===== config.mk =====
export PLATFORM = asap7
export DESIGN_NAME = fetch_unit
export DESIGN_NICKNAME = d
export VERILOG_FILES = /design/src/rtl/fetch_pkg.sv /design/src/rtl/ifid_reg.sv /design/src/rtl/fetch_unit.sv
export SDC_FILE = /design/constraint.sdc
export NUM_CORES = 1
export LEC_CHECK = 0
export BUFFER_PORTS_ARGS = -buffer_cell BUFx2_ASAP7_75t_R
export CAP_MARGIN = 20
export CORE_MARGIN = 0.75
export CORE_UTILIZATION = 25
export CORNER = WC
export DETAILED_ROUTE_END_ITERATION = 10
export PLACE_DENSITY = 0.47
export SLEW_MARGIN = 25
export SYNTH_ARGS = -nofsm -noshare
export SYNTH_HDL_FRONTEND = slang
export SYNTH_HIERARCHICAL = 1
export SYNTH_MINIMUM_KEEP_SIZE = 0
export SYNTH_SLANG_ARGS = --single-unit

===== constraint.sdc =====
# times in ps, capacitances in fF
create_clock -name clk -period 2140 [get_ports clk]
set_input_delay 428 -clock clk [delete_from_list [all_inputs] [get_ports clk]]
set_output_delay 428 -clock clk [all_outputs]
set_load 5 [all_outputs]

===== src/rtl/fetch_pkg.sv =====
// rtl/fetch_pkg.sv - shared types and constants for the instruction-fetch front end
//
// Contents:
//   fetch_state_t    : fetch FSM states (REQ, DROP, HOLD)
//   NOP_INSTR        : instruction placed in IF/ID when it holds no live instruction
//   DEFAULT_RESET_PC : default PC loaded at reset
package fetch_pkg;

  typedef enum logic [1:0] {
    REQ  = 2'd0,
    DROP = 2'd1,
    HOLD = 2'd2
  } fetch_state_t;

  localparam logic [31:0] NOP_INSTR        = 32'h0000_0013;
  localparam logic [31:0] DEFAULT_RESET_PC = 32'h0000_0000;

endpackage


===== src/rtl/ifid_reg.sv =====
// rtl/ifid_reg.sv - IF/ID pipeline register with load, hold and flush
//
// Ports:
//   clk, reset         : clock, asynchronous active-high reset
//   load               : capture pc_in/instr_in as a live instruction
//   flush              : invalidate the register (wins over load)
//   pc_in, instr_in    : instruction being loaded
//   valid, pc, instr   : register contents; instr is NOP whenever valid=0
// Neither load nor flush asserted means hold.
module ifid_reg
  import fetch_pkg::*;
#(
  parameter int Width  = 32,
  parameter int IWidth = 32
) (
  input  logic              clk,
  input  logic              reset,
  input  logic              load,
  input  logic              flush,
  input  logic [Width-1:0]  pc_in,
  input  logic [IWidth-1:0] instr_in,
  output logic              valid,
  output logic [Width-1:0]  pc,
  output logic [IWidth-1:0] instr
);

  always_ff @(posedge clk or posedge reset) begin
    if (reset) begin
      valid <= 1'b0;
      pc    <= '0;
      instr <= IWidth'(NOP_INSTR);
    end else if (flush) begin
      // pc is left as-is; only valid/instr carry meaning for a bubble
      valid <= 1'b0;
      instr <= IWidth'(NOP_INSTR);
    end else if (load) begin
      valid <= 1'b1;
      pc    <= pc_in;
      instr <= instr_in;
    end
  end

endmodule


===== src/rtl/fetch_unit.sv =====
// rtl/fetch_unit.sv - instruction fetch: PC register, imem handshake, IF/ID load
//
// Ports:
//   clk, reset                       : clock, asynchronous active-high reset
//   PC_next, redirect                : next PC and flush from the PC-select mux
//   stall                            : decode stall from the hazard unit
//   PC_added                         : pc_q + 4 (wrapping), back to the PC-select mux
//   imem_req, imem_addr              : fetch request and address (= pc_q)
//   imem_valid, imem_rdata           : one-cycle response strobe and data
//   ifid_valid, ifid_pc, ifid_instr  : IF/ID register contents
//   perf_fetched, perf_squashed      : saturating event counters (FETCH_PERF_EN only)
// Optional build macro: FETCH_PERF_EN adds the two performance counters.
module fetch_unit
  import fetch_pkg::*;
#(
  parameter int               Width    = 32,
  parameter int               IWidth   = 32,
  parameter logic [Width-1:0] RESET_PC = Width'(DEFAULT_RESET_PC)
) (
  input  logic              clk,
  input  logic              reset,
  input  logic [Width-1:0]  PC_next,
  input  logic              redirect,
  input  logic              stall,
  output logic [Width-1:0]  PC_added,
  output logic              imem_req,
  output logic [Width-1:0]  imem_addr,
  input  logic              imem_valid,
  input  logic [IWidth-1:0] imem_rdata,
`ifdef FETCH_PERF_EN
  output logic [31:0]       perf_fetched,
  output logic [31:0]       perf_squashed,
`endif
  output logic              ifid_valid,
  output logic [Width-1:0]  ifid_pc,
  output logic [IWidth-1:0] ifid_instr
);

  fetch_state_t      state_q, state_d;
  logic [Width-1:0]  pc_q, pc_d;
  logic [Width-1:0]  pend_q, pend_d;
  logic [Width-1:0]  buf_pc_q;
  logic [IWidth-1:0] buf_instr_q;
  logic              buf_load;
  logic              ifid_load, ifid_flush;
  logic [Width-1:0]  ld_pc;
  logic [IWidth-1:0] ld_instr;
  logic              squash;

  assign imem_req  = (state_q != HOLD);
  assign imem_addr = pc_q;
  assign PC_added  = pc_q + Width'(4);

  always_ff @(posedge clk or posedge reset) begin
    if (reset) begin
      state_q     <= REQ;
      pc_q        <= RESET_PC;
      pend_q      <= '0;
      buf_pc_q    <= '0;
      buf_instr_q <= IWidth'(NOP_INSTR);
    end else begin
      state_q <= state_d;
      pc_q    <= pc_d;
      pend_q  <= pend_d;
      if (buf_load) begin
        buf_pc_q    <= pc_q;
        buf_instr_q <= imem_rdata;
      end
    end
  end

  always_comb begin
    state_d    = state_q;
    pc_d       = pc_q;
    pend_d     = pend_q;
    buf_load   = 1'b0;
    ifid_load  = 1'b0;
    ifid_flush = 1'b0;
    ld_pc      = pc_q;
    ld_instr   = imem_rdata;
    squash     = 1'b0;
    case (state_q)
      REQ: begin
        if (imem_valid) begin
          if (redirect) begin
            pc_d       = PC_next;
            ifid_flush = 1'b1;
            squash     = 1'b1;
          end else if (stall) begin
            buf_load = 1'b1;
            state_d  = HOLD;
          end else begin
            ifid_load = 1'b1;
            pc_d      = PC_next;
          end
        end else if (redirect) begin
          // pc_q must stay on the address in flight until its response returns
          pend_d     = PC_next;
          ifid_flush = 1'b1;
          state_d    = DROP;
        end else begin
          ifid_flush = !stall;
        end
      end
      DROP: begin
        if (redirect) pend_d = PC_next;
        ifid_flush = redirect || !stall;
        if (imem_valid) begin
          squash  = 1'b1;
          pc_d    = redirect ? PC_next : pend_q;
          state_d = REQ;
        end
      end
      HOLD: begin
        if (redirect) begin
          ifid_flush = 1'b1;
          squash     = 1'b1;
          pc_d       = PC_next;
          state_d    = REQ;
        end else if (!stall) begin
          ifid_load = 1'b1;
          ld_pc     = buf_pc_q;
          ld_instr  = buf_instr_q;
          pc_d      = PC_next;
          state_d   = REQ;
        end
      end
      default: state_d = REQ;
    endcase
  end

  ifid_reg #(
    .Width (Width),
    .IWidth(IWidth)
  ) u_ifid (
    .clk     (clk),
    .reset   (reset),
    .load    (ifid_load),
    .flush   (ifid_flush),
    .pc_in   (ld_pc),
    .instr_in(ld_instr),
    .valid   (ifid_valid),
    .pc      (ifid_pc),
    .instr   (ifid_instr)
  );

`ifdef FETCH_PERF_EN
  always_ff @(posedge clk or posedge reset) begin
    if (reset) begin
      perf_fetched  <= '0;
      perf_squashed <= '0;
    end else begin
      if (ifid_load && perf_fetched != '1) perf_fetched <= perf_fetched + 32'd1;
      if (squash && perf_squashed != '1) perf_squashed <= perf_squashed + 32'd1;
    end
  end
`else
  // squash only feeds the counters; keep it referenced in the default build
  logic unused_squash;
  assign unused_squash = squash;
`endif

endmodule


### Yosys cells after proc, flatten, opt, wreduce, memory -nomap -nowiden

Index checks and enable logic that the tools add are counted.

* bits in read-only memories: 0
* latch bits: 0
* flip-flop bits (word level): 195
* bits of input ports: 69
* output and inout port bits: 130
* RAM bits: 0
* word-level logic and storage cells: 68
* memories kept: 0

* add/sub/neg operators: 1
* shifts and indexed selects: 0
* multiply operators: 0
* eq/ne operators: 10
* div/mod/pow operators: 0
* bitwise gates (word level): 1
* muxes and demuxes: 38
* magnitude comparators: 0
* reductions and logical operators: 10

Operators with widths (count)
* 32-bit two-way mux: 14
* 32-bit case mux with 3 select lines: 1
* 32-bit case mux with 2 select lines: 1
* 32-bit by 3-bit adder with 32-bit output, second input constant: 1
* 2-bit two-way mux: 7
* 1-bit two-way mux: 12
* 3-bit inequality test, second input constant: 4
* 2-bit inequality test, second input constant: 4
* 2-bit case mux with 3 select lines: 1
* 5-bit AND reduction: 1
* 2-bit AND reduction: 2
* 2-bit nonzero test: 2
* 1-bit case mux with 3 select lines: 1
* 3-bit AND reduction: 1
* 3-bit nonzero test: 1
* 2-bit by 1-bit equality test with 1-bit output, second input constant: 1
* 2-bit equality test, second input constant: 1
* 2-bit logical NOT: 1
* 1-bit case mux with 2 select lines: 1
* 1-bit logical NOT: 1
* 1-bit logical OR: 1
* 1-bit NOT: 1

### Depth between registers and ports, before layout

Gate-level depths: netlist of run 1.

* word-level depth: 6
* gate-level depth with buffers: 11

### Modules after synthesis

Netlist of run 1, hierarchy kept.

By module, submodules not included
* fetch_unit: times used 1, area each 110.837 sq um, cells each 803
* ifid_reg: times used 1, area each 47.604 sq um, cells each 316

### Worst setup path after synthesis of run 1

OpenSTA, ideal clock, no wires.

* path kind: register to output
* start point: reg pc_q[2], in the netlist imem_addr[2]
* end point: out PC_added[24]
* arrival: 452.7 ps
* required time: 1712.0 ps
* setup slack: 1259.3 ps
* stages on the path, launching flop included: 6
* cells stage by stage: DFFASRHQNx1 -> OR4x1 -> OR3x2 -> BUFx6f -> OR3x1 -> XNOR2x1

* word-level cells in the longest chain between the ends: 1

RTL lines
* from (decl): RTL line fetch_unit.sv:40 `logic [Width-1:0] pc_q, pc_d;`
* from (signal assigned): RTL line fetch_unit.sv:63 `pc_q <= pc_d;`
* 32-bit by 3-bit adder with 32-bit output: RTL line fetch_unit.sv:52 `assign PC_added = pc_q + Width'(4);`
* to (decl): RTL line fetch_unit.sv:25 `output logic [Width-1:0] PC_added,`

No other way between the ends.

### Worst setup path after layout of run 1

* start point: reg pc_q[2], in the netlist imem_addr[2]
* end point: out PC_added[25]

Same word-level chain as after synthesis.

==> qor.txt, run 1 <==
=======================================================================
Hold buffers post-CTS ....................................            0
Via count of the first global-routing pass ...............        10000
Synthesis warning total ..................................           33
Result of the run ........................................ finished, final reports clean
X dimension of the die ...................................      26.7 um
Most frequent cells in the layout ........................ 227 x OA21x2_ASAP7_75t_R, 204 x BUFx2_ASAP7_75t_R, 195 x DFFASRHQNx1_ASAP7_75t_R, 195 x TIEHIx1_ASAP7_75t_R, 160 x NAND2x1_ASAP7_75t_R
Data arrival time at the worst-slack endpoint ............       622 ps
Maximum Capacitance Violations ...........................            0
RSZ-0062 raised after global routing .....................        false
Count of instances resized after the clock tree is built .            0
First-pass GRT wire length ...............................      5.95 mm
M4 capacity usage during global routing ..................       0.0230
Slew of the pin with the lowest slew margin ..............       256 ps
Number of buffer cells added on primary ports ............          198
Overall die area .........................................      712 um2
Crit end category ........................................ primary output
Count of distinct cell types in the synthesized netlist ..           31
M2 track demand over resource in global routing ..........        0.163
Rows .....................................................           93
M3 demand-to-capacity share in global routing ............        0.130
Per-instance average area after synthesis ................    0.142 um2
Final core utilization ...................................        0.297
Pwr dens .................................................  1600 mW/mm2
Post-synthesis to final-layout area growth ...............        18.5%
Slack of the worst reg-to-reg path .......................      1470 ps
Share of post-route cells with drive strength above 1 ....        0.379
Path category of the worst min-delay check ...............      reg2reg
Starting density of the core .............................        0.251
Total number of nets in the final design .................         1508
Slack of the critical path ...............................      1090 ps
DRC violation count after routing ........................            0
Netlist area before placement ............................      158 um2
Peak supply drop .........................................   0.000501 V
H-tree level count .......................................            4
Category of the critical setup timing path ...............      reg2out
Count of clock tree sinks ................................          195
Part of the Yosys area used for sequential elements ......        0.467
Post-detailed-route wirelength per cell ..................      2.38 um
Global placer's final weighted congestion ................        0.531
Post-CTS Setup Repair Bufs ...............................            0
Max FO, Critical Path ....................................           15
Core outline area ........................................      632 um2
Number of ports placed on the die boundary ...............          199
Clock transition at the registers of the reported paths ..        22 ps
Setup Total Neg Slack ....................................         0 ps
Aggregate global-route resource usage ....................       0.0687
Data required time of the worst path .....................      1712 ps
Commonest non-fill, non-tap cell in the layout ........... OA21x2_ASAP7_75t_R
Register bit total from synthesis ........................          195
Overall die height .......................................      26.7 um
Maximum root-to-sink buffer count ........................            2
Placed wire-length estimate after detailed placement .....      2.67 mm
Cells after Synth ........................................         1119
Count of vias placed by the detailed router ..............        11100
Clock skew ...............................................      17.3 ps
Worst-Skew Late Latency ..................................       125 ps
First-pass iteration count of the detailed router ........            4
Max-slew violations ......................................            0
Design Power .............................................       300 uW
Number of routed nets with antenna violations ............            0
Inserted Clock Buffers ...................................           17
Max frequency ............................................    0.952 GHz
Number of fill cells .....................................         2949
Count of final hold-check violations .....................            0
Ant diodes ...............................................            0
Sort of element at the start of the critical path ........         flop
Total setup violations reported at the end of the flow ...            0
Initial detailed-routing violation count .................          227
Largest net degree at the start of global routing ........           91
DRT Wirelength ...........................................      4.01 mm
Busiest grt layer ........................................           M2
Leakage power ............................................      1.80 uW
TritonCTS clock tree .....................................         done
Clock root buffer ........................................ BUFx8_ASAP7_75t_R
Placement-stage worst setup slack ........................      1144 ps
Worst slew slack as a fraction of its limit ..............        0.200
Final min period .........................................      1050 ps
Period Utilization, post-route ...........................        0.491
Final global-route overflow total ........................            0
Routed via count divided by cell count ...................         6.61
=======================================================================
power breakdown:
part           switching [uW]  internal [uW]
combinational            55.0           42.7
clock                    36.2           53.8
sequential               12.4           98.5
total                     104            195
cell families after synthesis:
kind of cell    count (synthesis)  synth area share
compound gates                331             0.217
xor+xnor                       20            0.0206
buf+inv                       252             0.113
flops                         195             0.467
other cells                     2          0.000552
simple gates                  319             0.182
final cells by class:
cell class,count,area [um2],area share
tie cells,195,8.53,0.0454
clock inverters,7,1.11,0.00590
flip-flops and latches,195,73.9,0.394
clock buffers,25,6.72,0.0358
multi-input cells,670,66.6,0.355
inverters,138,6.28,0.0335
well taps,233,6.79,0.0362
repair buffers,222,17.8,0.0948
synthesized netlist by cell type, drive strengths merged:
cell type,count,area share
OR3,49,0.027
BUF,114,0.074
NOR3,1,0.0010
OA21,227,0.15
OA211,30,0.022
OR4,45,0.029
XOR2,1,0.0010
NAND3,1,0.0010
OR2,6,0.0033
AO21,33,0.018
AOI21,34,0.025
AO32,2,0.0015
AND2,9,0.0050
OAI21,4,0.0029
AND3,2,0.0011
TIEHI,2,0.00055
NAND2,160,0.088
NOR2,42,0.023
XNOR2,19,0.020
DFFASRHQN,195,0.47
AO31,1,0.0015
INV,138,0.039
OR5,4,0.0029
worst max-delay path, stage by stage, from the launching register on:
cell,delay (ps)
DFFASRHQNx1_ASAP7_75t_R,121
OR4x1_ASAP7_75t_R,103
OR3x2_ASAP7_75t_R,106
OR4x1_ASAP7_75t_R,72
XNOR2x2_ASAP7_75t_R,46
BUFx2_ASAP7_75t_R,41
final timing paths:
check / start / endpoint / cells after the start
setup / recovery: imem_addr[2] / PC_added[25] / 5
hold / removal: imem_addr[31] / imem_addr[31] / 2
setup reg to reg: state_q[0] / buf_instr_q[25] / 7
hold reg to reg: imem_addr[31] / imem_addr[31] / 2
max in group asynchronous: reset / imem_addr[24] / 7
min in group asynchronous: reset / buf_instr_q[28] / 2
metal layers:
layer / routed length, um / share of wire / up-vias
M5: 126 / 0.031 / 0
M7: 0 / 0 / -
M1: - / - / 4074
M4: 288 / 0.072 / 124
M6: 0 / 0 / 0
M2: 1720 / 0.43 / 6458
M3: 1870 / 0.47 / 482
state kept, by name, indices dropped and copies added (netlist names):
register      count
buf_instr_q      32
u_ifid/valid      1
buf_pc_q         32
imem_addr        32
u_ifid/pc        32
u_ifid/instr     32
state_q           2
pend_q           32
per-stage QoR:
stage | hold slack (ps) | std cells | area (um2)
after floorplan | 99.1 | 1312 | 167
after global placement | 102 | 1642 | 178
after detailed placement | 102 | 1644 | 178
after CTS | 103 | 1676 | 186
after global routing | 104 | 1685 | 188
final | 103 | 1685 | 188
Power figures use the tool's default switching activity.
==> inputs of run 2 (changes only) <==
Settings changed: PLACE_DENSITY 0.47 to 0.48.
Clock period 2140 ps to 927 ps, I/O delays scaled along.
==> run 2 against run 1 <==
Compared with the run above:
- clock-buffer cell count shrank 4
- worst hold slack worse by 6.9 ps
- highest routed layer unchanged
- utilization fell by 0.21 points
- clock skew shrank 9.0 ps
- global-route usage down 0.097 points
- final area decreased by 0.70%
- first-iteration DRC count fell by 8.4%
- die area did not move
- largest cell class unchanged
- final cell count fell by 0.24%
- clock power is 120% higher
==> qor.txt, run 2 (same netlist as run 1, synthesis figures left out) <==
=======================================================================
Count of final hold-check violations .....................            0   unchanged
Most frequent cells in the layout ........................ 227 x OA21x2_ASAP7_75t_R, 206 x BUFx2_ASAP7_75t_R, 195 x DFFASRHQNx1_ASAP7_75t_R, 195 x TIEHIx1_ASAP7_75t_R, 160 x NAND2x1_ASAP7_75t_R   was 227 x OA21x2_ASAP7_75t_R, 204 x BUFx2_ASAP7_75t_R, 195 x DFFASRHQNx1_ASAP7_75t_R, 195 x TIEHIx1_ASAP7_75t_R, 160 x NAND2x1_ASAP7_75t_R
Max frequency ............................................     1.25 GHz
Non-Filler Instances .....................................         1681   was 1685
Cell type of the slowest stage on the worst timing path .. DFFASRHQNx1_ASAP7_75t_R   unchanged
First-pass GRT wire length ...............................      5.88 mm   was 5.95 mm
Final global-route overflow total ........................            0   unchanged
Global placer's final weighted congestion ................        0.530   was 0.531
RSZ-0062 raised after global routing .....................        false   unchanged
Most frequent CP cell .................................... OR5x1_ASAP7_75t_R   was OR4x1_ASAP7_75t_R
Area after DPL ...........................................      179 um2   was 178 um2
Slew of the pin with the lowest slew margin ..............       249 ps   was 256 ps
Placed wire-length estimate after detailed placement .....      2.72 mm   was 2.67 mm
Setup Total Neg Slack ....................................         0 ps   unchanged
DRC violation count after routing ........................            0   unchanged
H-tree level count .......................................            4   unchanged
Maximum root-to-sink buffer count ........................            2   unchanged
Period Utilization, post-route ...........................        0.866
Sort of element at the start of the critical path ........         flop   unchanged
Category of the critical setup timing path ...............      reg2out   unchanged
Core outline area ........................................      632 um2   unchanged
Final min period .........................................       802 ps
NetSw ....................................................       239 uW   was 104 uW
Aggregate global-route resource usage ....................       0.0677   was 0.0687
Commonest non-fill, non-tap cell in the layout ........... OA21x2_ASAP7_75t_R   unchanged
Clock root buffer ........................................ BUFx8_ASAP7_75t_R   unchanged
First-pass iteration count of the detailed router ........            4   unchanged
Leakage power ............................................      1.78 uW   was 1.80 uW
Overall die height .......................................      26.7 um   unchanged
Share of post-route cells with drive strength above 1 ....        0.377   was 0.379
Ant diodes ...............................................            0   unchanged
Largest net degree at the start of global routing ........           91   unchanged
Max FO, Critical Path ....................................            6   was 15
Clk pwr share ............................................        0.290   was 0.300
Crit end category ........................................ primary output   unchanged
Post-synthesis to final-layout area growth ...............        17.7%   was 18.5%
DRT Wirelength ...........................................      3.94 mm   was 4.01 mm
Cells after DPL ..........................................         1648   was 1644
Post-CTS Setup Repair Bufs ...............................            0   unchanged
Data required time of the worst path .....................       742 ps   was 1712 ps
Peak supply drop .........................................    0.00128 V   was 0.000501 V
Worst-Skew Late Latency ..................................       120 ps   was 125 ps
Routed via count divided by cell count ...................         6.56   was 6.61
Data arrival time at the worst-slack endpoint ............       617 ps   was 622 ps
Count of vias placed by the detailed router ..............        11000   was 11100
Inserted Clock Buffers ...................................           17   unchanged
Count of instances resized after the clock tree is built .            0   unchanged
Final core utilization ...................................        0.295   was 0.297
Crit-path max cell delay .................................       121 ps   about the same
X dimension of the die ...................................      26.7 um   unchanged
Comb pwr share ...........................................        0.332   was 0.329
Count of clock tree sinks ................................          195   unchanged
Max-slew violations ......................................            0   unchanged
Via count of the first global-routing pass ...............         9902   was 10000
Power Internal ...........................................       439 uW   was 195 uW
Worst slew slack as a fraction of its limit ..............        0.223   was 0.200
Design Power .............................................       680 uW   was 300 uW
Path category of the worst min-delay check ...............     in2async   was reg2reg
Clock transition at the registers of the reported paths ..        21 ps   was 22 ps
Number of routed nets with antenna violations ............            0   unchanged
Crit-path cells .......................................... OR4x1 > OR5x1 > OR5x1 > XNOR2x1 > BUFx2   was OR4x1 > OR3x2 > OR4x1 > XNOR2x2 > BUFx2
Sequential power share ...................................        0.378   was 0.371
TritonCTS clock tree .....................................         done   unchanged
Clock skew ...............................................      8.32 ps   was 17.3 ps
Switch share .............................................        0.351   was 0.345
Post-detailed-route wirelength per cell ..................      2.34 um   was 2.38 um
Overall die area .........................................      712 um2   unchanged
Final Cell Area ..........................................      186 um2   was 188 um2
Rows .....................................................           93   unchanged
Result of the run ........................................ finished, final reports clean   unchanged
Starting density of the core .............................        0.251   unchanged
Initial detailed-routing violation count .................          208   was 227
Total number of nets in the final design .................         1506   was 1508
Pwr dens .................................................  3650 mW/mm2   was 1600 mW/mm2
Number of buffer cells added on primary ports ............          198   unchanged
Maximum Capacitance Violations ...........................            0   unchanged
Total setup violations reported at the end of the flow ...            0   unchanged
Hold buffers post-CTS ....................................            0   unchanged
Number of fill cells .....................................         2921   was 2949
Number of ports placed on the die boundary ...............          199   unchanged
=======================================================================
## run 2: cell count changes in the layout (fill, tap and decap cells not counted), sizes merged
cell	change
BUF	-6
INV	+4
CKINVDC	-2
## run 2: per-stage QoR
step | setup WS, ps | hold slack [ps]
after floorplan | 289 | 99.1
after global placement | 259 | 101
after detailed placement | 258 | 102
after CTS | 121 | 89.4
after global routing | 107 | 88.0
final | 125 | 95.8
## run 2: worst max-delay path, delay by kind of cell (launching register included)
kind | cells | cell delay [ps]
buffers and inverters | 1 | 49
flip-flops | 1 | 121
AND/OR/NAND/NOR | 3 | 285
XOR/XNOR | 1 | 41
## run 2: power groups by stage
| stage | Sequential [uW] | Clock, uW | Combinational, uW |
|---|---|---|---|
| 2_1_floorplan | 257 | 0 | 180 |
| 3_3_place_gp | 260 | 0 | 225 |
| 3_5_place_dp | 260 | 0 | 226 |
| 4_1_cts | 257 | 203 | 227 |
| 5_1_grt | 259 | 209 | 238 |
| 6_report | 257 | 197 | 225 |
## run 2: path summary, 6_finish.rpt
path	startpoint	slack, ps	end	cells past startpoint
worst max-delay path	imem_addr[18]	125	PC_added[31]	5
worst min-delay path	reset	96	u_ifid/pc[6]	2
worst max register to register	state_q[0]	326	u_ifid/pc[22]	6
worst min register to register	imem_addr[0]	102	imem_addr[0]	2
max in group asynchronous	reset	579	buf_pc_q[24]	3
min in group clk	PC_next[13]	101	pend_q[13]	2
## run 2: area by class of cell
| cell class | count | area, um2 | area share |
|---|---|---|---|
| clock buffer | 21 | 6.07 | 0.0325 |
| clock inverter | 9 | 0.875 | 0.00469 |
| inverter | 138 | 6.31 | 0.0339 |
| multi-input combinational | 670 | 66.6 | 0.357 |
| sequential | 195 | 73.9 | 0.397 |
| tap | 233 | 6.79 | 0.0364 |
| tie | 195 | 8.53 | 0.0458 |
| timing repair buffer | 220 | 17.4 | 0.0931 |
## run 2: per-layer routing
layer / wire, um / share of wire / GRT usage / vias up
M1: - / - / - / 4068
M2: 1680 / 0.43 / 0.161 / 6355
M3: 1830 / 0.46 / 0.128 / 485
M4: 308 / 0.078 / 0.0265 / 126
M5: 120 / 0.030 / 0.0180 / 0
M6: 0 / 0 / 0 / 0
M7: 0 / 0 / 0 / -
==> inputs of run 3 (changes only) <==
Settings changed: ABC_AREA from default to 1, SYNTH_HIERARCHICAL 1 to default, SYNTH_MINIMUM_KEEP_SIZE 0 to default.
==> run 3 against run 2 <==
Compared with the run above:
- worst setup slack improved by 14 ps
- sequential power rose by 10%
- clock-buffer cell count did not move
- final area rose by 8.0%
- clock power barely moved
- utilization rose by 1.4 points
- flip-flop and latch count did not move
- worst hold slack got worse by 24 ps
- critical endpoint unchanged
- largest cell class is now multi-input combinational cells
- largest power group is now combinational logic
==> qor.txt, run 3 <==
================================================================================
Global placer's final weighted congestion .........................        0.534   was 0.530
Slew of the pin with the lowest slew margin .......................       247 ps   was 249 ps
Starting density of the core ......................................        0.254   was 0.251
Pwr dens ..........................................................  3960 mW/mm2   was 3650 mW/mm2
Path category of the worst min-delay check ........................     in2async   unchanged
Number of ports placed on the die boundary ........................          199   unchanged
Count of distinct cell types in the synthesized netlist ...........           24   was 31
Crit-path max cell delay ..........................................       120 ps   was 121 ps
Comb pwr share ....................................................        0.398   was 0.332
Clk pwr share .....................................................        0.248   was 0.290
Worst-Skew Late Latency ...........................................       123 ps   was 120 ps
Clock transition at the registers of the reported paths ...........        22 ps   was 21 ps
Routed via count divided by cell count ............................         6.19   was 6.56
Overall die area ..................................................      740 um2   was 712 um2
Most used DFF post-synth .......................................... DFFASRHQNx1_ASAP7_75t_R   unchanged
Peak supply drop ..................................................    0.00142 V   was 0.00128 V
X dimension of the die ............................................      27.2 um   was 26.7 um
Crit-path cells ................................................... NOR2x2 > NAND2x1 > NOR2x1 > NAND2x1 > NOR3x1 > NOR2x1 > BUFx2   was OR4x1 > OR5x1 > OR5x1 > XNOR2x1 > BUFx2
Slack of the critical path ........................................       139 ps   was 125 ps
Largest area contributor in the netlist ........................... DFFASRHQNx1_ASAP7_75t_R   unchanged
Count of instances resized after the clock tree is built ..........            0   unchanged
Via count of the first global-routing pass ........................        10400   was 9902
Crit end category ................................................. primary output   unchanged
Area after DPL ....................................................      190 um2   was 179 um2
Post-CTS Setup Repair Bufs ........................................            0   unchanged
Aggregate global-route resource usage .............................       0.0680   was 0.0677
Synthesis warning total ...........................................            1   was 33
Commonest cells post-synth ........................................ 209 x NOR2x1_ASAP7_75t_R, 195 x DFFASRHQNx1_ASAP7_75t_R, 165 x AO21x1_ASAP7_75t_R, 141 x NAND2x1_ASAP7_75t_R, 105 x INVx1_ASAP7_75t_R   was 227 x OA21x2_ASAP7_75t_R, 195 x DFFASRHQNx1_ASAP7_75t_R, 160 x NAND2x1_ASAP7_75t_R, 135 x INVx1_ASAP7_75t_R, 68 x BUFx2_ASAP7_75t_R
Final Cell Area ...................................................      201 um2   was 186 um2
Max frequency .....................................................     1.27 GHz   was 1.25 GHz
Number of buffer cells added on primary ports .....................          198   unchanged
Per-instance average area after synthesis .........................    0.137 um2   was 0.142 um2
Final global-route overflow total .................................            0   unchanged
Post-synthesis to final-layout area growth ........................        21.8%   was 17.7%
Netlist area before placement .....................................      165 um2   was 158 um2
Result of the run ................................................. finished, final reports clean   unchanged
Top-count cell post-synth ......................................... NOR2x1_ASAP7_75t_R   was OA21x2_ASAP7_75t_R
Placement-stage worst setup slack .................................       186 ps   was 258 ps
Max-slew violations ...............................................            0   unchanged
Final min period ..................................................       788 ps   was 802 ps
Placed wire-length estimate after detailed placement ..............      3.00 mm   was 2.72 mm
Leakage power .....................................................      1.90 uW   was 1.78 uW
RSZ-0062 raised after global routing ..............................        false   unchanged
DRT Wirelength ....................................................      4.06 mm   was 3.94 mm
Rows ..............................................................           94   was 93
Worst slew slack as a fraction of its limit .......................        0.228   was 0.223
Cell count of the worst reg-to-reg path ...........................            9   was 6
NetSw .............................................................       327 uW   was 239 uW
Part of the Yosys area used for sequential elements ...............        0.447   was 0.467
Data arrival time at the worst-slack endpoint .....................       603 ps   was 617 ps
Register bit total from synthesis .................................          195   unchanged
TritonCTS clock tree ..............................................         done   unchanged
Hold buffers post-CTS .............................................            0   unchanged
Maximum Capacitance Violations ....................................            0   unchanged
Number of fill cells ..............................................         3158   was 2921
Commonest non-fill, non-tap cell in the layout .................... NOR2x1_ASAP7_75t_R   was OA21x2_ASAP7_75t_R
H-tree level count ................................................            4   unchanged
Post-detailed-route wirelength per cell ...........................      2.23 um   was 2.34 um
First-pass GRT wire length ........................................      6.14 mm   was 5.88 mm
Final core utilization ............................................        0.309   was 0.295
Proportion of netlist area held by the largest area contributor ...        0.447   was 0.467
Overall die height ................................................      27.2 um   was 26.7 um
Count of clock tree sinks .........................................          195   unchanged
Maximum root-to-sink buffer count .................................            2   unchanged
First-pass iteration count of the detailed router .................            4   unchanged
Ant diodes ........................................................            0   unchanged
Core outline area .................................................      651 um2   was 632 um2
Inserted Clock Buffers ............................................           17   unchanged
Sort of element at the start of the critical path .................         flop   unchanged
Max FO, Critical Path .............................................            5   was 6
Number of routed nets with antenna violations .....................            0   unchanged
Cells after Synth .................................................         1208   was 1119
Category of the critical setup timing path ........................      reg2out   unchanged
Total number of nets in the final design ..........................         1641   was 1506
Most frequent cells in the layout ................................. 209 x NOR2x1_ASAP7_75t_R, 205 x BUFx2_ASAP7_75t_R, 195 x DFFASRHQNx1_ASAP7_75t_R, 195 x TIEHIx1_ASAP7_75t_R, 165 x AO21x1_ASAP7_75t_R   was 227 x OA21x2_ASAP7_75t_R, 206 x BUFx2_ASAP7_75t_R, 195 x DFFASRHQNx1_ASAP7_75t_R, 195 x TIEHIx1_ASAP7_75t_R, 160 x NAND2x1_ASAP7_75t_R
Share of post-route cells with drive strength above 1 .............        0.240   was 0.377
Count of final hold-check violations ..............................            0   unchanged
Setup Total Neg Slack .............................................         0 ps   unchanged
Share of synthesized flip-flops with an asynchronous set or reset .         1.00   unchanged
Cell type of the slowest stage on the worst timing path ........... DFFASRHQNx1_ASAP7_75t_R   unchanged
Period Utilization, post-route ....................................        0.850   was 0.866
Clock root buffer ................................................. BUFx8_ASAP7_75t_R   unchanged
Switch share ......................................................        0.410   was 0.351
Top cells by area, synth .......................................... DFFASRHQNx1_ASAP7_75t_R 45%, NOR2x1_ASAP7_75t_R 11%, AO21x1_ASAP7_75t_R 8.7%   was DFFASRHQNx1_ASAP7_75t_R 47%, OA21x2_ASAP7_75t_R 15%, NAND2x1_ASAP7_75t_R 8.8%
Largest net degree at the start of global routing .................           79   was 91
DRC violation count after routing .................................            0   unchanged
Power Internal ....................................................       468 uW   was 439 uW
Count of vias placed by the detailed router .......................        11300   was 11000
Initial detailed-routing violation count ..........................          205   was 208
Sequential power share ............................................        0.354   was 0.378
Data required time of the worst path ..............................       742 ps   about the same
Clock skew ........................................................      16.5 ps   was 8.32 ps
Total setup violations reported at the end of the flow ............            0   unchanged
================================================================================
[run 3: layout make-up]
class,instances,area (um2),share of cell area
Tie cell,195,8.53,0.0424
Clock inverter,11,1.94,0.00963
Multi-Input combinational cell,826,79.8,0.396
Timing Repair Buffer,225,19.3,0.0958
Clock buffer,21,5.86,0.0291
Tap cell,236,6.88,0.0342
Sequential cell,195,73.9,0.367
Inverter,112,5.15,0.0256
[run 3: cells by family (layout without fill, tap and decap cells)]
| family | count (synthesis) | count (layout) | synth area share |
|---|---|---|---|
| buffers and inverters | 186 | 369 | 0.0696 |
| XOR/XNOR | 19 | 19 | 0.0184 |
| AO/OA/AOI/OAI | 315 | 315 | 0.194 |
| flip-flops | 195 | 195 | 0.447 |
| AND/OR/NAND/NOR | 492 | 492 | 0.271 |
| other | 1 | 195 | 0.000265 |
[run 3: worst paths after layout]
kind | start | slack (ps) | to
max | imem_addr[2] | 139 | PC_added[31]
min | reset | 72 | u_ifid.instr[28]
max reg2reg | state_q[1] | 334 | u_ifid.instr[26]
min reg2reg | imem_addr[1] | 94 | u_ifid.pc[1]
max in group asynchronous | reset | 577 | u_ifid.pc[13]
min in group clk | imem_rdata[10] | 85 | buf_instr_q[10]
[run 3: through the flow]
stage	instances	power, uW	hold slack [ps]
2_1_floorplan	1402	526	103
3_3_place_gp	1778	602	101
3_5_place_dp	1778	603	101
4_1_cts	1810	804	88.1
5_1_grt	1821	831	64.8
6_report	1821	797	71.7
[run 3: critical path: cells and delay by family, from the launching register on]
| family | cells | cell delay (ps) |
|---|---|---|
| simple gates | 6 | 304 |
| flops | 1 | 120 |
| buf+inv | 1 | 49 |
[run 3: per-layer routing]
metal	GRT usage	routed length, um
M2	0.165	1770
M3	0.123	1840
M4	0.0254	300
M5	0.0218	151
M6	0	0
M7	0	0
[run 3: power by group through the flow]
stage	Clock, uW	Combinational, uW	Sequential [uW]
6_report	198	317	283
5_1_grt	209	335	286
4_1_cts	203	318	283
3_5_place_dp	0	317	286
3_3_place_gp	0	316	286
2_1_floorplan	0	247	279
